===== src/rtl/radar_scan_ctrl_if.sv =====
// Control, ranger and buffer-read signals of the radar sweep sequencer.
// The master side drives stimulus and read addresses; the slave side is the sequencer.
interface radar_scan_ctrl_if;
   logic        start;
   logic        continuous;
   logic        done_in;
   logic [15:0] distance_in;
   logic [1:0]  grados;
   logic        ultra;
   logic        busy;
   logic        sweep_done;
   logic [1:0]  rd_addr;
   logic [15:0] rd_data;
   logic [15:0] min_dist;
   logic [1:0]  min_pos;
   logic        obstacle;
   logic [2:0]  timeout_flags;

   modport master (
      output start, continuous, done_in, distance_in, rd_addr,
      input  grados, ultra, busy, sweep_done, rd_data, min_dist, min_pos,
             obstacle, timeout_flags
   );

   modport slave (
      input  start, continuous, done_in, distance_in, rd_addr,
      output grados, ultra, busy, sweep_done, rd_data, min_dist, min_pos,
             obstacle, timeout_flags
   );
endinterface


===== src/rtl/radar_scan_ctrl.sv =====
// Three-position servo sweep sequencer: settle, measure with timeout, buffer the
// results and publish the nearest-obstacle summary at the end of each sweep.
module radar_scan_ctrl #(
   parameter int          SETTLE_CYCLES  = 25_000_000,
   parameter int          TIMEOUT_CYCLES = 5_000_000,
   parameter logic [15:0] OBST_THRESH    = 16'd20
) (
   input logic              clk,
   input logic              rst_n,
   radar_scan_ctrl_if.slave bus
);
   localparam int SW = (SETTLE_CYCLES > 1) ? $clog2(SETTLE_CYCLES) : 1;
   localparam int TW = (TIMEOUT_CYCLES > 1) ? $clog2(TIMEOUT_CYCLES) : 1;
   localparam logic [SW-1:0] SETTLE_LAST  = SW'(SETTLE_CYCLES - 1);
   localparam logic [TW-1:0] TIMEOUT_LAST = TW'(TIMEOUT_CYCLES - 1);

   typedef enum logic [2:0] {IDLE, MOVE, MEASURE, NEXT, FINISH} state_t;

   state_t        state_reg, state_next;
   logic [1:0]    pos_reg, pos_next;
   logic [1:0]    grados_reg, grados_next;
   logic [SW-1:0] settle_reg, settle_next;
   logic [TW-1:0] tmo_reg, tmo_next;
   logic          done_prev_reg;
   logic [2:0]    tflags_reg, tflags_next;
   logic [15:0]   min_dist_reg, min_dist_next;
   logic [1:0]    min_pos_reg, min_pos_next;
   logic          obstacle_reg, obstacle_next;
   logic          wr_en;
   logic [15:0]   wr_data;
   logic [15:0]   buf_reg [3];
   logic [15:0]   cand_dist;
   logic [1:0]    cand_pos;
   logic          done_edge;

   assign done_edge = bus.done_in & ~done_prev_reg;

   // Strict-less scan in position order so ties keep the lower position.
   always_comb begin
      cand_dist = buf_reg[0];
      cand_pos  = 2'd0;
      if (buf_reg[1] < cand_dist) begin
         cand_dist = buf_reg[1];
         cand_pos  = 2'd1;
      end
      if (buf_reg[2] < cand_dist) begin
         cand_dist = buf_reg[2];
         cand_pos  = 2'd2;
      end
   end

   always_comb begin
      state_next    = state_reg;
      pos_next      = pos_reg;
      grados_next   = grados_reg;
      settle_next   = settle_reg;
      tmo_next      = tmo_reg;
      tflags_next   = tflags_reg;
      min_dist_next = min_dist_reg;
      min_pos_next  = min_pos_reg;
      obstacle_next = obstacle_reg;
      wr_en         = 1'b0;
      wr_data       = bus.distance_in;
      case (state_reg)
         IDLE: begin
            if (bus.start) begin
               state_next  = MOVE;
               pos_next    = 2'd0;
               grados_next = 2'd0;
               settle_next = '0;
               tflags_next = 3'b000;
            end
         end
         MOVE: begin
            if (settle_reg == SETTLE_LAST) begin
               state_next = MEASURE;
               tmo_next   = '0;
            end else begin
               settle_next = settle_reg + 1'b1;
            end
         end
         MEASURE: begin
            // A done edge takes priority over a timeout landing in the same cycle.
            if (done_edge) begin
               wr_en      = 1'b1;
               state_next = NEXT;
            end else if (tmo_reg == TIMEOUT_LAST) begin
               wr_en       = 1'b1;
               wr_data     = 16'hFFFF;
               tflags_next = tflags_reg | (3'b001 << pos_reg);
               state_next  = NEXT;
            end else begin
               tmo_next = tmo_reg + 1'b1;
            end
         end
         NEXT: begin
            if (pos_reg == 2'd2) begin
               state_next = FINISH;
            end else begin
               state_next  = MOVE;
               pos_next    = pos_reg + 2'd1;
               grados_next = pos_reg + 2'd1;
               settle_next = '0;
            end
         end
         FINISH: begin
            min_dist_next = cand_dist;
            min_pos_next  = cand_pos;
            obstacle_next = (cand_dist < OBST_THRESH);
            if (bus.continuous) begin
               state_next  = MOVE;
               pos_next    = 2'd0;
               grados_next = 2'd0;
               settle_next = '0;
               tflags_next = 3'b000;
            end else begin
               state_next = IDLE;
            end
         end
         default: state_next = IDLE;
      endcase
   end

   always_ff @(posedge clk or negedge rst_n) begin
      if (!rst_n) begin
         state_reg     <= IDLE;
         pos_reg       <= 2'd0;
         grados_reg    <= 2'd0;
         settle_reg    <= '0;
         tmo_reg       <= '0;
         done_prev_reg <= 1'b0;
         tflags_reg    <= 3'b000;
         min_dist_reg  <= 16'hFFFF;
         min_pos_reg   <= 2'd0;
         obstacle_reg  <= 1'b0;
      end else begin
         state_reg     <= state_next;
         pos_reg       <= pos_next;
         grados_reg    <= grados_next;
         settle_reg    <= settle_next;
         tmo_reg       <= tmo_next;
         done_prev_reg <= bus.done_in;
         tflags_reg    <= tflags_next;
         min_dist_reg  <= min_dist_next;
         min_pos_reg   <= min_pos_next;
         obstacle_reg  <= obstacle_next;
      end
   end

   genvar gi;
   generate
      for (gi = 0; gi < 3; gi++) begin : g_buf
         always_ff @(posedge clk or negedge rst_n) begin
            if (!rst_n) begin
               buf_reg[gi] <= 16'hFFFF;
            end else if (wr_en && (pos_reg == 2'(gi))) begin
               buf_reg[gi] <= wr_data;
            end
         end
      end
   endgenerate

   always_comb begin
      case (bus.rd_addr)
         2'd0:    bus.rd_data = buf_reg[0];
         2'd1:    bus.rd_data = buf_reg[1];
         2'd2:    bus.rd_data = buf_reg[2];
         default: bus.rd_data = min_dist_reg;
      endcase
   end

   assign bus.grados        = grados_reg;
   assign bus.ultra         = (state_reg == MEASURE);
   assign bus.busy          = (state_reg != IDLE);
   assign bus.sweep_done    = (state_reg == FINISH);
   assign bus.min_dist      = min_dist_reg;
   assign bus.min_pos       = min_pos_reg;
   assign bus.obstacle      = obstacle_reg;
   assign bus.timeout_flags = tflags_reg;
endmodule

===== src/flat_wrapper.sv =====
// flat-port wrapper written by rule: the top's interface ports become plain ports
module radar_scan_ctrl_flat 
#(
   parameter int          SETTLE_CYCLES  = 25_000_000,
   parameter int          TIMEOUT_CYCLES = 5_000_000,
   parameter logic [15:0] OBST_THRESH    = 16'd20
)
  (clk, rst_n, bus_start, bus_continuous, bus_done_in, bus_distance_in, bus_rd_addr, bus_grados, bus_ultra, bus_busy, bus_sweep_done, bus_rd_data, bus_min_dist, bus_min_pos, bus_obstacle, bus_timeout_flags);
  radar_scan_ctrl_if bus_i ();
  input logic clk;
  input logic rst_n;
  input wire logic [$bits(bus_i.start)-1:0] bus_start;
  input wire logic [$bits(bus_i.continuous)-1:0] bus_continuous;
  input wire logic [$bits(bus_i.done_in)-1:0] bus_done_in;
  input wire logic [$bits(bus_i.distance_in)-1:0] bus_distance_in;
  input wire logic [$bits(bus_i.rd_addr)-1:0] bus_rd_addr;
  output wire logic [$bits(bus_i.grados)-1:0] bus_grados;
  output wire logic [$bits(bus_i.ultra)-1:0] bus_ultra;
  output wire logic [$bits(bus_i.busy)-1:0] bus_busy;
  output wire logic [$bits(bus_i.sweep_done)-1:0] bus_sweep_done;
  output wire logic [$bits(bus_i.rd_data)-1:0] bus_rd_data;
  output wire logic [$bits(bus_i.min_dist)-1:0] bus_min_dist;
  output wire logic [$bits(bus_i.min_pos)-1:0] bus_min_pos;
  output wire logic [$bits(bus_i.obstacle)-1:0] bus_obstacle;
  output wire logic [$bits(bus_i.timeout_flags)-1:0] bus_timeout_flags;
  assign bus_i.start = bus_start;
  assign bus_i.continuous = bus_continuous;
  assign bus_i.done_in = bus_done_in;
  assign bus_i.distance_in = bus_distance_in;
  assign bus_i.rd_addr = bus_rd_addr;
  assign bus_grados = bus_i.grados;
  assign bus_ultra = bus_i.ultra;
  assign bus_busy = bus_i.busy;
  assign bus_sweep_done = bus_i.sweep_done;
  assign bus_rd_data = bus_i.rd_data;
  assign bus_min_dist = bus_i.min_dist;
  assign bus_min_pos = bus_i.min_pos;
  assign bus_obstacle = bus_i.obstacle;
  assign bus_timeout_flags = bus_i.timeout_flags;
  radar_scan_ctrl #(.SETTLE_CYCLES(SETTLE_CYCLES), .TIMEOUT_CYCLES(TIMEOUT_CYCLES), .OBST_THRESH(OBST_THRESH)) u_core (.clk(clk), .rst_n(rst_n), .bus(bus_i));
endmodule

===== config.mk =====
export PLATFORM = asap7
export DESIGN_NAME = radar_scan_ctrl_flat
export DESIGN_NICKNAME = d
export VERILOG_FILES = /design/src/rtl/radar_scan_ctrl_if.sv /design/src/rtl/radar_scan_ctrl.sv /design/src/flat_wrapper.sv
export SDC_FILE = /design/constraint.sdc
export NUM_CORES = 1
export LEC_CHECK = 0
export BUFFER_PORTS_ARGS = -buffer_cell BUFx2_ASAP7_75t_R
export CORE_MARGIN = 2.5
export CORE_UTILIZATION = 57
export CORNER = BC
export CTS_BUF_LIST = BUFx2_ASAP7_75t_R
export DETAILED_ROUTE_END_ITERATION = 16
export GPL_ROUTABILITY_DRIVEN = 0
export GPL_TIMING_DRIVEN = 0
export PLACE_DENSITY = 0.82
export SYNTH_ARGS = -nofsm -noshare
export SYNTH_HDL_FRONTEND = slang
export SYNTH_SLANG_ARGS = --single-unit

===== constraint.sdc =====
# times in ps, capacitances in fF
create_clock -name clk -period 670 [get_ports clk]
set_input_delay 100.5 -clock clk [delete_from_list [all_inputs] [get_ports clk]]
set_output_delay 100.5 -clock clk [all_outputs]
set_load 0.5 [all_outputs]

# ---- After elaboration in Yosys (flattened, before gate mapping)
# Index checks and enable logic that the tools add are counted.
dict set report totals {
  reg_bits 124
  latch_bits 0
  ramBits 0
  mem_bits_ro 0
  inputBits 23
  out_inout_bits 43
  wordCells 93
  n_memories 0
}
dict set report classes {
  add_sub_neg 3
  n_mul 0
  div_mod_pow 0
  n_lt_le_gt_ge 3
  eq_ne 19
  n_shift 1
  muxes 36
  bitwise 3
  n_reduce_logical 16
}
# cell count
set op_table {}
lappend op_table {{2-to-1 mux 25 bit} 4}
lappend op_table {{one-hot mux 25 bit (4 select lines)} 1}
lappend op_table {{2-to-1 mux 16 bit} 5}
lappend op_table {{2-to-1 mux 23 bit} 3}
lappend op_table {{one-hot mux 16 bit (3 select lines)} 1}
lappend op_table {{one-hot mux 23 bit (2 select lines)} 1}
lappend op_table {{less-than comparator 16 bit} 2}
lappend op_table {{2-to-1 mux 3 bit} 9}
lappend op_table {{adder 25 x 1 -> 25 bit, second input constant} 1}
lappend op_table {{== test 25 bit, second input constant} 1}
lappend op_table {{adder 23 x 1 -> 23 bit, second input constant} 1}
lappend op_table {{== test 23 bit, second input constant} 1}
lappend op_table {{less-than comparator 16 x 5 -> 1 bit, second input constant} 1}
lappend op_table {{one-hot mux 3 bit (5 select lines)} 1}
lappend op_table {{!= test 2 bit, second input constant} 6}
lappend op_table {{AND reduction 5 bit} 2}
lappend op_table {{one-hot mux 3 bit (3 select lines)} 1}
lappend op_table {{nonzero test 3 bit} 3}
lappend op_table {{2-to-1 mux 2 bit} 4}
lappend op_table {{AND reduction 4 bit} 2}
lappend op_table {{== test 3 x 2 -> 1 bit, second input constant} 2}
lappend op_table {{one-hot mux 2 bit (3 select lines)} 1}
lappend op_table {{2-to-1 mux 1 bit} 5}
lappend op_table {{== test 2 x 1 -> 1 bit, second input constant} 2}
lappend op_table {{other kinds (16)} 21}

# ---- Depth between registers and ports, before layout
# Gate-level depths: netlist (run 1).
dict set report depth {
  depth_word 5
  ltp_mapped 18
  mapped_depth_nobuf 14
}

# ---- Least setup slack after synthesis (run 1)
# Ideal clock, no wire load.
dict set report synth_path {
  kind {input to register}
  startpoint {input bus_start}
  endpoint {register u_core.settle_reg[22]}
  setup_ps 14.9
  arrival_ps 412.7
  t_required_ps 655.1
  setup_slack_ps 242.5
  cell_stages 14
  path_buffers 0
  path_cell_list {AND2x2 AO21x1 AOI22x1 OA21x2 OR2x2 OR3x1 OR4x1 OR3x1 OR3x1 OR3x1 OR3x1 OR2x2 NAND2x1 AND3x1}
}
dict set report synth_via {
  elab_chain_cells 2
}
# item line
set synth_lines {}
lappend synth_lines {{start, declared} flat_wrapper.sv:12} ;# input wire logic [$bits(bus_i.start)-1:0] bus_start;
lappend synth_lines {{!= test 2 bit (no source line)} n/a}
lappend synth_lines {{AND reduction 5 bit (no source line)} n/a}
lappend synth_lines {{end signal, assigned} radar_scan_ctrl.sv:140} ;# settle_reg <= settle_next;
lappend synth_lines {{end, declared} radar_scan_ctrl.sv:22} ;# logic [SW-1:0] settle_reg, settle_next;
# Every way passes these cells.
# A chain may end at the register's enable or synchronous reset.

# ---- Worst setup path after layout (run 1)
dict set report layout_path {
  startpoint {register u_core.state_reg[2]}
  endpoint {register u_core.tmo_reg[22]}
}
dict set report layout_via {
  elab_chain_cells 3
  elab_cells_between_ends 8
  cone_classes {eq/ne (5); mux (1); reduce/logical (2)}
}
# item line
set layout_lines {}
lappend layout_lines {{start, declared} radar_scan_ctrl.sv:19} ;# state_t state_reg, state_next;
lappend layout_lines {{start signal, assigned} radar_scan_ctrl.sv:137} ;# state_reg <= state_next;
lappend layout_lines {{== test 3 x 2 -> 1 bit or == test 3 x 1 -> 1 bit (tied branches)} radar_scan_ctrl.sv:64} ;# case (state_reg)
lappend layout_lines {{!= test 2 bit (no source line) (tied with other cells)} n/a}
lappend layout_lines {{AND reduction 4 bit (no source line)} n/a}
lappend layout_lines {{end signal, assigned} radar_scan_ctrl.sv:141} ;# tmo_reg <= tmo_next;
lappend layout_lines {{end, declared} radar_scan_ctrl.sv:23} ;# logic [TW-1:0] tmo_reg, tmo_next;
# Parallel ways exist; a longest one is shown, timed or not.

==> flow_metrics.py, run 1 <==
metrics = {
    "global_routing": {
        "grtUsageTotal_pct": 8.13,
        "grt_max_degree": 59,
        "grt.overflow.total": 0,
        "grt_pass1_wl_mm": 3.84,
        "grt_pass1_vias": 7510,
    },
    "setup_path": {
        "endpoint_kind": "register",
        "crit_arrival_ps": 492,
        "worstReg2RegEnd": "u_core.tmo_reg[22]",
        "cp-start-kind": "register",
        "reg2reg_depth": 12,
        "reg2reg_setup_slack_ps": 228,
        "r2r-start": "u_core.state_reg[2]",
        "worstSetupPathType": "reg -> reg",
        "path_max_fanout": 7,
        "cp.required_ps": 720,
    },
    "clock_network": {
        "clkSinkCount": 124,
        "cts_tree": "built",
        "cts_buffers": 17,
        "cts_post_setup_buffers_inserted": 0,
        "clock_latency_ps": 62,
        "cts_buffer_depth": 2,
        "cts_resized": 0,
        "htree_levels": 4,
        "hold_buffers": 0,
        "clk_pin_slew_ps": 26,
        "cts_root_buf": "BUFx2",
    },
    "logic_synthesis": {
        "synth_top_area_cell": "DFFASRHQNx1",
        "yosys_warnings": 1,
        "synthArstFlopShare_pct": 100,
        "synth_seq_cells": 124,
        "netlist_instances": 825,
        "yosysSeqAreaShare_pct": 41.9,
        "netlist_area_sq_um": 112,
        "yosys-top-cells-count": "DFFASRHQNx1, INVx1, OA21x2",
        "synth_top_area_share_pct": 41.9,
        "avgSynthCellArea_sq_um": 0.136,
        "synthFlopType": "DFFASRHQNx1",
        "ys_types": 39,
        "synthTopCellsByArea": "DFFASRHQNx1, OA21x2, OR4x1",
        "synth.most_common_cell": "DFFASRHQNx1",
    },
    "place": {
        "dpl_cell_area_sq_um": 126,
        "hpwlAfterDp_mm": 1.98,
        "portBuffers": 64,
    },
    "worst_hold_path": {
        "min_to": "u_core.done_prev_reg",
        "min_path_cells": 1,
        "worstHoldStart": "bus_done_in",
        "hold_class": "in -> reg",
    },
    "sta": {
        "fmax_mhz": 2260,
        "fin_crit_ps": 442,
        "skew_ps": 6.47,
        "setup_tns_ps": 0,
        "worstMarginPinSlew_ps": 105,
        "setup_viol": 0,
        "slew_headroom_pct": 67.1,
        "fin_crit_sh_pct": 65.9,
        "rsz0062_at_grt": "false",
        "drv_slew": 0,
        "finalHoldViolations": 0,
    },
    "layout": {
        "diodes": 0,
        "largest_reg_flops": 48,
        "area_delta_synth_final_pct": 14.4,
        "nets": 1056,
        "layout-drive-gt1-share_pct": 32.3,
        "design_area_sq_um": 128,
    },
    "power_and_ir_drop": {
        "p_sw_w": 0.000168,
        "irDropWorstVdd_mv": 1.25,
        "internal_power_w": 0.000245,
        "leakagePower_nw": 71.7,
        "p_clk_share_pct": 39.7,
        "combPwrFrac_pct": 19.3,
        "p_sw_share_pct": 40.8,
        "p_per_area_nw_per_um2": 3220,
        "seqPwrFrac_pct": 41.1,
    },
    "floorplanning": {
        "start_util_pct": 58.2,
        "rows": 51,
        "die_y_um": 19.0,
        "core_area_sq_um": 193,
        "die_w_um": 19.0,
        "ioPinCount": 66,
        "dieArea_sq_um": 362,
    },
    "route": {
        "drt-vias-per-instance": 7.48,
        "drt_first_pass_iters": 4,
        "totalWireLength_mm": 2.49,
        "vias": 8591,
        "drc": 0,
        "ant_nets": 0,
        "avgRoutedWirePerCell_um": 2.17,
        "drt_iter0_drc": 223,
    },
    "run": {
        "cap_viol_max_count": 0,
    },
    "status": {
        "status": "finished, final reports clean",
    },
}
-- cell type report --
| cell class | count | area [sq um] |
|---|---|---|
| buffer | 45 | 3.32 |
| clock buffer | 17 | 1.24 |
| clock inverter | 15 | 1.21 |
| fill | 1084 | 64.3 |
| inverter | 90 | 3.95 |
| multi-input combinational | 565 | 57.8 |
| sequential | 124 | 47.0 |
| tap | 102 | 2.97 |
| tie | 124 | 5.42 |
| timing repair buffer | 66 | 5.32 |
-- per-layer routing --
metal | vias up | wire length (um) | global-route usage, %
M1 | 3200 | - | -
M7 | - | 0 | 0
M2 | 4672 | 910 | 18.6
M5 | 4 | 96 | 2.55
M3 | 636 | 1200 | 16.0
M6 | 0 | 1 | 0
M4 | 79 | 284 | 2.52
-- worst max-delay path by stage --
stage                     startpoint  slack, ps                    end
4_1_cts        u_core.settle_reg[13]        231     u_core.tmo_reg[22]
3_3_place_gp               bus_start        210  u_core.settle_reg[22]
5_1_grt        u_core.settle_reg[13]        218     u_core.tmo_reg[22]
6_report         u_core.state_reg[2]        228     u_core.tmo_reg[22]
2_1_floorplan              bus_start        242  u_core.settle_reg[22]
3_5_place_dp               bus_start        209  u_core.settle_reg[22]
-- through the flow --
stage                     cells  setup WS (ps)  utilization [%]  hold WS [ps]  total power (W)
after detailed placement   1116            209             65.3          39.6         0.000254
after global placement     1114            210             65.0          39.2         0.000251
after CTS                  1148            231             66.6          34.9         0.000414
final                      1148            228             66.6          36.9         0.000413
after global routing       1148            218             66.6          30.5         0.000429
after floorplan             948            242                -          38.0         0.000233
-- critical path, cell delays in order, from the launching register on --
cell	delay, ps
DFFASRHQNx1	62
INVx1	26
OR3x1	36
OR3x1	32
AO21x2	26
OR5x1	45
OR4x1	38
OR3x1	34
OR4x1	38
OR3x1	29
OR2x2	21
XOR2x2	25
AND2x4	13
-- layout by cell type, fill, tap and decap left out, types with 11 or more instances in the layout --
master / synthesis / layout
AND4x1: 11 / 11
OAI21x1: 12 / 12
OA211x2: 32 / 32
BUFx2: 42 / 122
AND2x2: 30 / 30
OR3x1: 37 / 37
DFFASRHQNx1: 124 / 124
NAND2x1: 61 / 61
INVx1: 89 / 89
TIEHIx1: 1 / 124
OR2x2: 17 / 17
OR4x1: 59 / 59
XOR2x2: 14 / 14
AOI21x1: 19 / 19
AND3x1: 50 / 50
NOR2x1: 28 / 28
OA21x2: 77 / 77
AO21x1: 63 / 63
-- power groups by stage --
stage	clock network, W	logic, W	registers (W)
after floorplan	0	0.0000583	0.000174
after global placement	0	0.0000765	0.000175
after detailed placement	0	0.0000787	0.000175
after CTS	0.000165	0.0000791	0.000170
after global routing	0.000175	0.0000838	0.000170
final	0.000164	0.0000795	0.000170
-- logic make-up after synthesis --
group	after synthesis	share of synthesized area (%)
AND/OR/NAND/NOR	303	25.1
AO/OA/AOI/OAI	233	22.5
buffers and inverters	135	6.49
flip-flops	124	41.9
XOR/XNOR	24	3.43
adder cells (fa/ha/maj)	5	0.585
other	1	0.0390
Note: power is estimated with default switching activity, not from simulation.
==> inputs of run 2 (changes only) <==
- ABC_AREA: default -> 1
- PLACE_DENSITY: 0.82 -> 0.84
- clock period: 670 -> 362 ps (I/O delays scaled with it)
==> run 2 against run 1 <==
  * The flow now finishes with violations (setup timing)
  * Sequential share of layout area fell by 7.3 points
  * Clock-buffer cell count rose by 1
  * Routed wire length rose by 18%
  * Via count rose by 21%
  * Sequential power rose to 4.4 times the previous value
  * Sequential cell count did not move
  * Register-to-register slack got worse by 260 ps
  * Critical path depth rose by 11
  * Setup slack got worse by 260 ps
  * Final area rose by 25%
  * Power rose to 12 times the previous value
  * Largest cell class unchanged
==> flow_metrics.py, run 2 <==
metrics = {
    "status": {
        "status": "finished with violations",
        "violations": "setup timing",
    },
    "setup_path": {
        "crit_arrival_ps": 443,
        "worst_path_max_delay_cell": "DFFASRHQNx1",
        "reg2reg_depth": 23,
        "cpPeakStageDelay_ps": 51,
        "cp.required_ps": 408,
        "path_max_fanout": 6,
        "cp-start-kind": "register",
        "r2r-start": "u_core.buf_reg[28]",
        "crit_path_frequent_cell": "NAND2x1",
        "worstReg2RegEnd": "u_core.bus.obstacle",
        "reg2reg_setup_slack_ps": -35,
        "crit_chain": "BUFx3, NAND2x1, AND2x2, NAND3x1, NOR2x1, NOR2x2, NAND2x2, BUFx6f, NAND2x1, AOI21x1, NOR2x1, NAND2x1, NOR2x1, NAND2x1, INVx1, AOI21x1, BUFx3, NAND2x1, NAND2x1, NAND2x1, NOR2x1, NAND2x1, OAI21x1",
        "endpoint_kind": "register",
        "worstSetupPathType": "reg -> reg",
    },
    "power_and_ir_drop": {
        "seqPwrFrac_pct": 15.4,
        "combPwrFrac_pct": 78.3,
        "p_per_area_nw_per_um2": 30300,
        "p_sw_w": 0.00261,
        "leakagePower_nw": 89.1,
        "p_sw_share_pct": 53.6,
        "internal_power_w": 0.00226,
        "p_clk_share_pct": 6.4,
        "irDropWorstVdd_mv": 16.4,
    },
    "logic_synthesis": {
        "avgSynthCellArea_sq_um": 0.125,
        "synth_seq_cells": 124,
        "yosysSeqAreaShare_pct": 34.9,
        "synth.most_common_cell": "INVx1",
        "yosys_warnings": 1,
        "netlist_area_sq_um": 135,
        "netlist_instances": 1082,
        "synth_top_area_share_pct": 34.9,
        "synthArstFlopShare_pct": 100,
        "ys_types": 36,
        "yosys-top-cells-count": "INVx1, NAND2x1, DFFASRHQNx1",
        "synth_top_area_cell": "DFFASRHQNx1",
        "synthFlopType": "DFFASRHQNx1",
        "synthTopCellsByArea": "DFFASRHQNx1, AOI21x1, NAND2x1",
    },
    "worst_hold_path": {
        "hold_class": "in -> async",
    },
    "clock_network": {
        "clock_latency_ps": 61,
        "htree_levels": 4,
        "cts_tree": "built",
        "cts_root_buf": "BUFx2",
        "cts_buffers": 17,
        "clk_pin_slew_ps": 28,
        "clkSinkCount": 124,
        "cts_buffer_depth": 2,
    },
    "global_routing": {
        "grt_pass1_vias": 9117,
        "grtUsageTotal_pct": 8.16,
        "grt_max_degree": 41,
        "grt_pass1_wl_mm": 4.51,
        "grt.overflow.total": 0,
    },
    "sta": {
        "rsz0062_at_grt": "true",
        "drv_slew": 0,
        "worstMarginPinSlew_ps": 95.2,
        "slew_headroom_pct": 70.3,
        "skew_ps": 5.94,
        "setup_viol": 17,
        "fin_crit_sh_pct": 110,
        "finalHoldViolations": 0,
        "holdWs_ps": 8.87,
        "fmax_mhz": 2520,
        "fin_crit_ps": 397,
        "worst_slack_ps": -35.3,
    },
    "route": {
        "drt-vias-per-instance": 6.97,
        "drt_first_pass_iters": 4,
        "m3_length_mm": 1.51,
        "ant_nets": 0,
        "m2Wirelength_mm": 1.05,
        "drc": 0,
        "totalWireLength_mm": 2.95,
        "wl_m4_um": 305,
        "vias": 10400,
        "avgRoutedWirePerCell_um": 1.99,
        "drt_iter0_drc": 249,
    },
    "floorplanning": {
        "dieArea_sq_um": 415,
        "die_w_um": 20.4,
        "core_area_sq_um": 232,
        "die_y_um": 20.4,
        "ioPinCount": 66,
        "start_util_pct": 58.1,
        "rows": 56,
    },
    "layout": {
        "largest_reg_flops": 48,
        "diodes": 0,
        "nets": 1384,
        "fin_cells": 1486,
        "final_cell_mix": "INVx1, DFFASRHQNx1, TIEHIx1, AOI21x1, BUFx2",
        "layout_commonest_cell": "INVx1",
        "area_delta_synth_final_pct": 19.0,
        "layout-drive-gt1-share_pct": 24.1,
    },
    "run": {
        "cap_viol_max_count": 0,
    },
    "place": {
        "portBuffers": 65,
        "hpwlAfterDp_mm": 2.23,
        "dp.cells": 1385,
    },
}
-- run 2: changes by cell type in the layout (fill, tap and decap cells not counted), sizes merged, moves of 55 or more --
cell,change
AOI21,+98
BUF,+83
INV,+90
NAND2,+68
NOR2,+77
OA21,-67
OR4,-55
-- run 2: metrics by stage --
step / power [W] / TNS [ps] / utilization [%] / worst slack (ps) / area (sq um)
5_1_grt: 0.00503 / -314 / 69.2 / -41.7 / 160
4_1_cts: 0.00446 / -19.7 / 67.0 / -19.7 / 155
6_report: 0.00486 / -197 / 69.2 / -35.3 / 160
3_5_place_dp: 0.00396 / -214 / 64.3 / -40.5 / 149
3_3_place_gp: 0.00392 / -151 / 63.9 / -36.5 / 148
2_1_floorplan: 0.00358 / 0 / - / 0.448 / 140
-- run 2: logic make-up (layout without fill, tap and decap cells) --
kind of cell,after synthesis,in the layout,share of synthesized area (%)
compound gates,295,295,25.3
buf+inv,239,407,9.29
flops,124,124,34.9
other cells,1,124,0.0324
simple gates,399,400,27.7
xor+xnor,23,23,2.78
fa+ha+maj,1,1,0.0973
-- run 2: layout make-up --
cell class	instances	area [sq um]
multi-input cells	719	76.6
fillers	1108	71.5
flip-flops and latches	124	47.0
repair buffers	136	12.0
inverters	182	8.21
tie cells	124	5.42
plain buffers	57	5.22
well taps	112	3.27
clock inverters	14	1.36
clock buffers	18	1.31
-- run 2: power groups by stage --
stage	Combinational, W	Sequential, W	Clock, W
detailed placement	0.00317	0.000788	0
global route	0.00395	0.000756	0.000327
finish	0.00381	0.000747	0.000309
CTS	0.00340	0.000746	0.000310
global placement	0.00313	0.000788	0
floorplan	0.00282	0.000767	0
-- run 2: worst max-delay path by stage --
stage	start	to	slack (ps)	cells after the start
finish	u_core.buf_reg[28]	u_core.bus.obstacle	-35	23
global route	u_core.buf_reg[28]	u_core.bus.obstacle	-42	22
CTS	u_core.buf_reg[25]	u_core.bus.obstacle	-20	23
detailed placement	u_core.buf_reg[25]	u_core.bus.obstacle	-40	21
global placement	u_core.buf_reg[25]	u_core.bus.obstacle	-37	21
floorplan	u_core.buf_reg[31]	u_core.bus.obstacle	0.4	22
-- run 2: critical path: cells and delay by family (launching register included) --
family                 cells  cell delay, ps
and+or+nand+nor           16             216
AOI/OAI and AO/OA          3              36
buffers and inverters      4              70
DFF                        1              51
-- run 2: timing repair --
action	in CTS	in global routing
resized for setup	25	44
hold endpoints to repair	8	1
endpoints found under the setup margin	18	20
pin swaps	2	34
setup buffers	28	33
gates cloned	2	3
hold buffers	2	1
-- run 2: layer usage --
| metal | vias up | global-route usage, % | share of wire (%) |
|---|---|---|---|
| M4 | 50 | 2.29 | 10 |
| M5 | 0 | 1.59 | 2.8 |
| M3 | 659 | 16.6 | 51 |
| M7 | - | 0 | 0 |
| M2 | 5666 | 19.1 | 36 |
| M1 | 3980 | - | - |
| M6 | 0 | 0 | 0 |
==> inputs of run 3 (changes only) <==
- RECOVER_POWER: default -> 25
==> run 3 against run 2 <==
  * The run still ends with setup timing unresolved
  * Clock-buffer cell count unchanged
  * First-iteration DRC count grew 7.6%
  * Routed wire length decreased by 0.10%
  * Clock skew hardly changed
  * Sequential share of layout area up 0.094 points
  * Critical endpoint unchanged
  * Largest cell class unchanged
==> flow_metrics.py, run 3 (synthesized netlist as in run 2, its figures left out) <==
metrics = {
    "sta": {
        "worst_slack_ps": -35.4,
        "slew_headroom_pct": 43.9,
        "worstMarginPinSlew_ps": 179,
        "fin_crit_sh_pct": 110,
        "fmax_mhz": 2520,
        "rsz0062_at_grt": "true",
        "skew_ps": 5.92,
        "finalHoldViolations": 0,
        "drv_slew": 0,
        "setup_viol": 18,
        "setup_tns_ps": -197,
        "fin_crit_ps": 397,
    },
    "status": {
        "violations": "setup timing",
        "status": "finished with violations",
    },
    "route": {
        "avgRoutedWirePerCell_um": 1.98,
        "totalWireLength_mm": 2.95,
        "drc": 0,
        "drt_first_pass_iters": 4,
        "m3_length_mm": 1.51,
        "wl_m4_um": 292,
        "top_layer": "M5",
        "vias": 10300,
        "ant_nets": 0,
        "drt_iter0_drc": 268,
        "m2Wirelength_mm": 1.07,
        "drt-vias-per-instance": 6.96,
    },
    "global_routing": {
        "grtUsageTotal_pct": 8.16,
        "grt_pass1_wl_mm": 4.51,
        "grt_pass1_vias": 9117,
        "grt_max_degree": 41,
        "grt.overflow.total": 0,
    },
    "setup_path": {
        "crit_arrival_ps": 443,
        "worstSetupPathType": "reg -> reg",
        "endpoint_kind": "register",
        "path_max_fanout": 6,
        "cp.required_ps": 408,
        "reg2reg_depth": 23,
        "cp-start-kind": "register",
        "reg2reg_setup_slack_ps": -35,
        "r2r-start": "u_core.buf_reg[29]",
        "worstReg2RegEnd": "u_core.bus.obstacle",
    },
    "run": {
        "cap_viol_max_count": 0,
    },
    "floorplanning": {
        "ioPinCount": 66,
        "core_area_sq_um": 232,
        "start_util_pct": 58.1,
        "die_y_um": 20.4,
        "dieArea_sq_um": 415,
        "rows": 56,
        "die_w_um": 20.4,
    },
    "clock_network": {
        "clkSinkCount": 124,
        "clk_pin_slew_ps": 29,
        "htree_levels": 4,
        "cts_root_buf": "BUFx2",
        "cts_buffer_depth": 2,
        "cts_tree": "built",
        "clock_latency_ps": 61,
        "cts_buffers": 17,
    },
    "layout": {
        "final_cell_mix": "INVx1, DFFASRHQNx1, TIEHIx1, BUFx2, AOI21x1",
        "nets": 1384,
        "fin_util_pct": 68.9,
        "area_delta_synth_final_pct": 18.6,
        "diodes": 0,
        "multi_input_area_sq_um": 76.6,
        "layout-drive-gt1-share_pct": 24.1,
        "design_area_sq_um": 160,
        "fin_cells": 1486,
        "layout_commonest_cell": "INVx1",
        "fillers": 1108,
        "largest_reg_flops": 48,
        "seqCellArea_sq_um": 47.0,
    },
    "power_and_ir_drop": {
        "irDropWorstVdd_mv": 16.4,
        "p_per_area_nw_per_um2": 30400,
        "leakagePower_nw": 88.5,
        "total_power_w": 0.00486,
    },
    "place": {
        "dp.cells": 1385,
        "portBuffers": 65,
        "dpl_cell_area_sq_um": 149,
        "hpwlAfterDp_mm": 2.23,
    },
    "worst_hold_path": {
        "min_path_cells": 3,
        "min_to": "u_core.state_reg[0]",
        "worstHoldStart": "bus_start",
        "hold_class": "in -> reg",
    },
}
[run 3: timing repair]
| item | 4_1_cts | 5_1_grt |
|---|---|---|
| pin swaps | 2 | 34 |
| endpoints found under the setup margin | 18 | 20 |
| setup buffers | 28 | 33 |
| gates cloned | 2 | 3 |
| hold endpoints to repair | 8 | 1 |
| hold buffers | 2 | 1 |
| resized for setup | 25 | 44 |
[run 3: cell type report]
class,count,share of cell area [%]
Buffer,57,3.27
Clock buffer,18,0.821
Clock inverter,14,0.848
Inverter,182,5.13
Multi-Input combinational cell,719,47.9
Sequential cell,124,29.4
Tap cell,112,2.04
Tie cell,124,3.39
Timing Repair Buffer,136,7.19
[run 3: report_power, final]
| part | internal [W] | switching (W) | leakage (nW) |
|---|---|---|---|
| Sequential | 0.000630 | 0.000118 | 13.9 |
| Combinational | 0.00154 | 0.00227 | 73.0 |
| Clock | 0.0000906 | 0.000219 | 1.61 |
[run 3: through the flow]
stage | worst slack, ps | hold WS, ps
finish | -35.4 | 9.33
global route | -41.7 | 5.92
CTS | -19.7 | 1.56
detailed placement | -40.5 | 38.2
global placement | -36.5 | 37.7
floorplan | 0.448 | 28.5
[run 3: critical path, cell delays in order, from the launching register on]
cell and delay (ps):
DFFASRHQNx1 51, BUFx3 19, NAND2x1 14, AND2x2 19
NAND3x1 12, NOR2x1 16, NOR2x2 20, NAND2x2 28
BUFx6f 21, NAND2x1 8, AOI21x1 10, NOR2x1 12
NAND2x1 10, NOR2x1 11, NAND2x1 13, INVx1 9
AOI21x1 15, BUFx3 22, NAND2x1 8, NAND2x1 14
NAND2x1 9, NOR2x1 9, NAND2x1 12, OAI21x1 11
[run 3: metal layers]
metal  vias to the layer above  global-route usage, %
M1                        3980                      -
M2                        5650                   19.1
M3                         661                   16.6
M4                          58                   2.29
M5                           0                   1.59
M6                           0                      0
M7                           -                      0
[run 3: worst max-delay path by stage]
stage	start	depth (start not counted)	slack [ps]	end
global route	u_core.buf_reg[28]	22	-42	u_core.bus.obstacle
detailed placement	u_core.buf_reg[25]	21	-40	u_core.bus.obstacle
global placement	u_core.buf_reg[25]	21	-37	u_core.bus.obstacle
CTS	u_core.buf_reg[25]	23	-20	u_core.bus.obstacle
finish	u_core.buf_reg[29]	23	-35	u_core.bus.obstacle
floorplan	u_core.buf_reg[31]	22	0.4	u_core.bus.obstacle
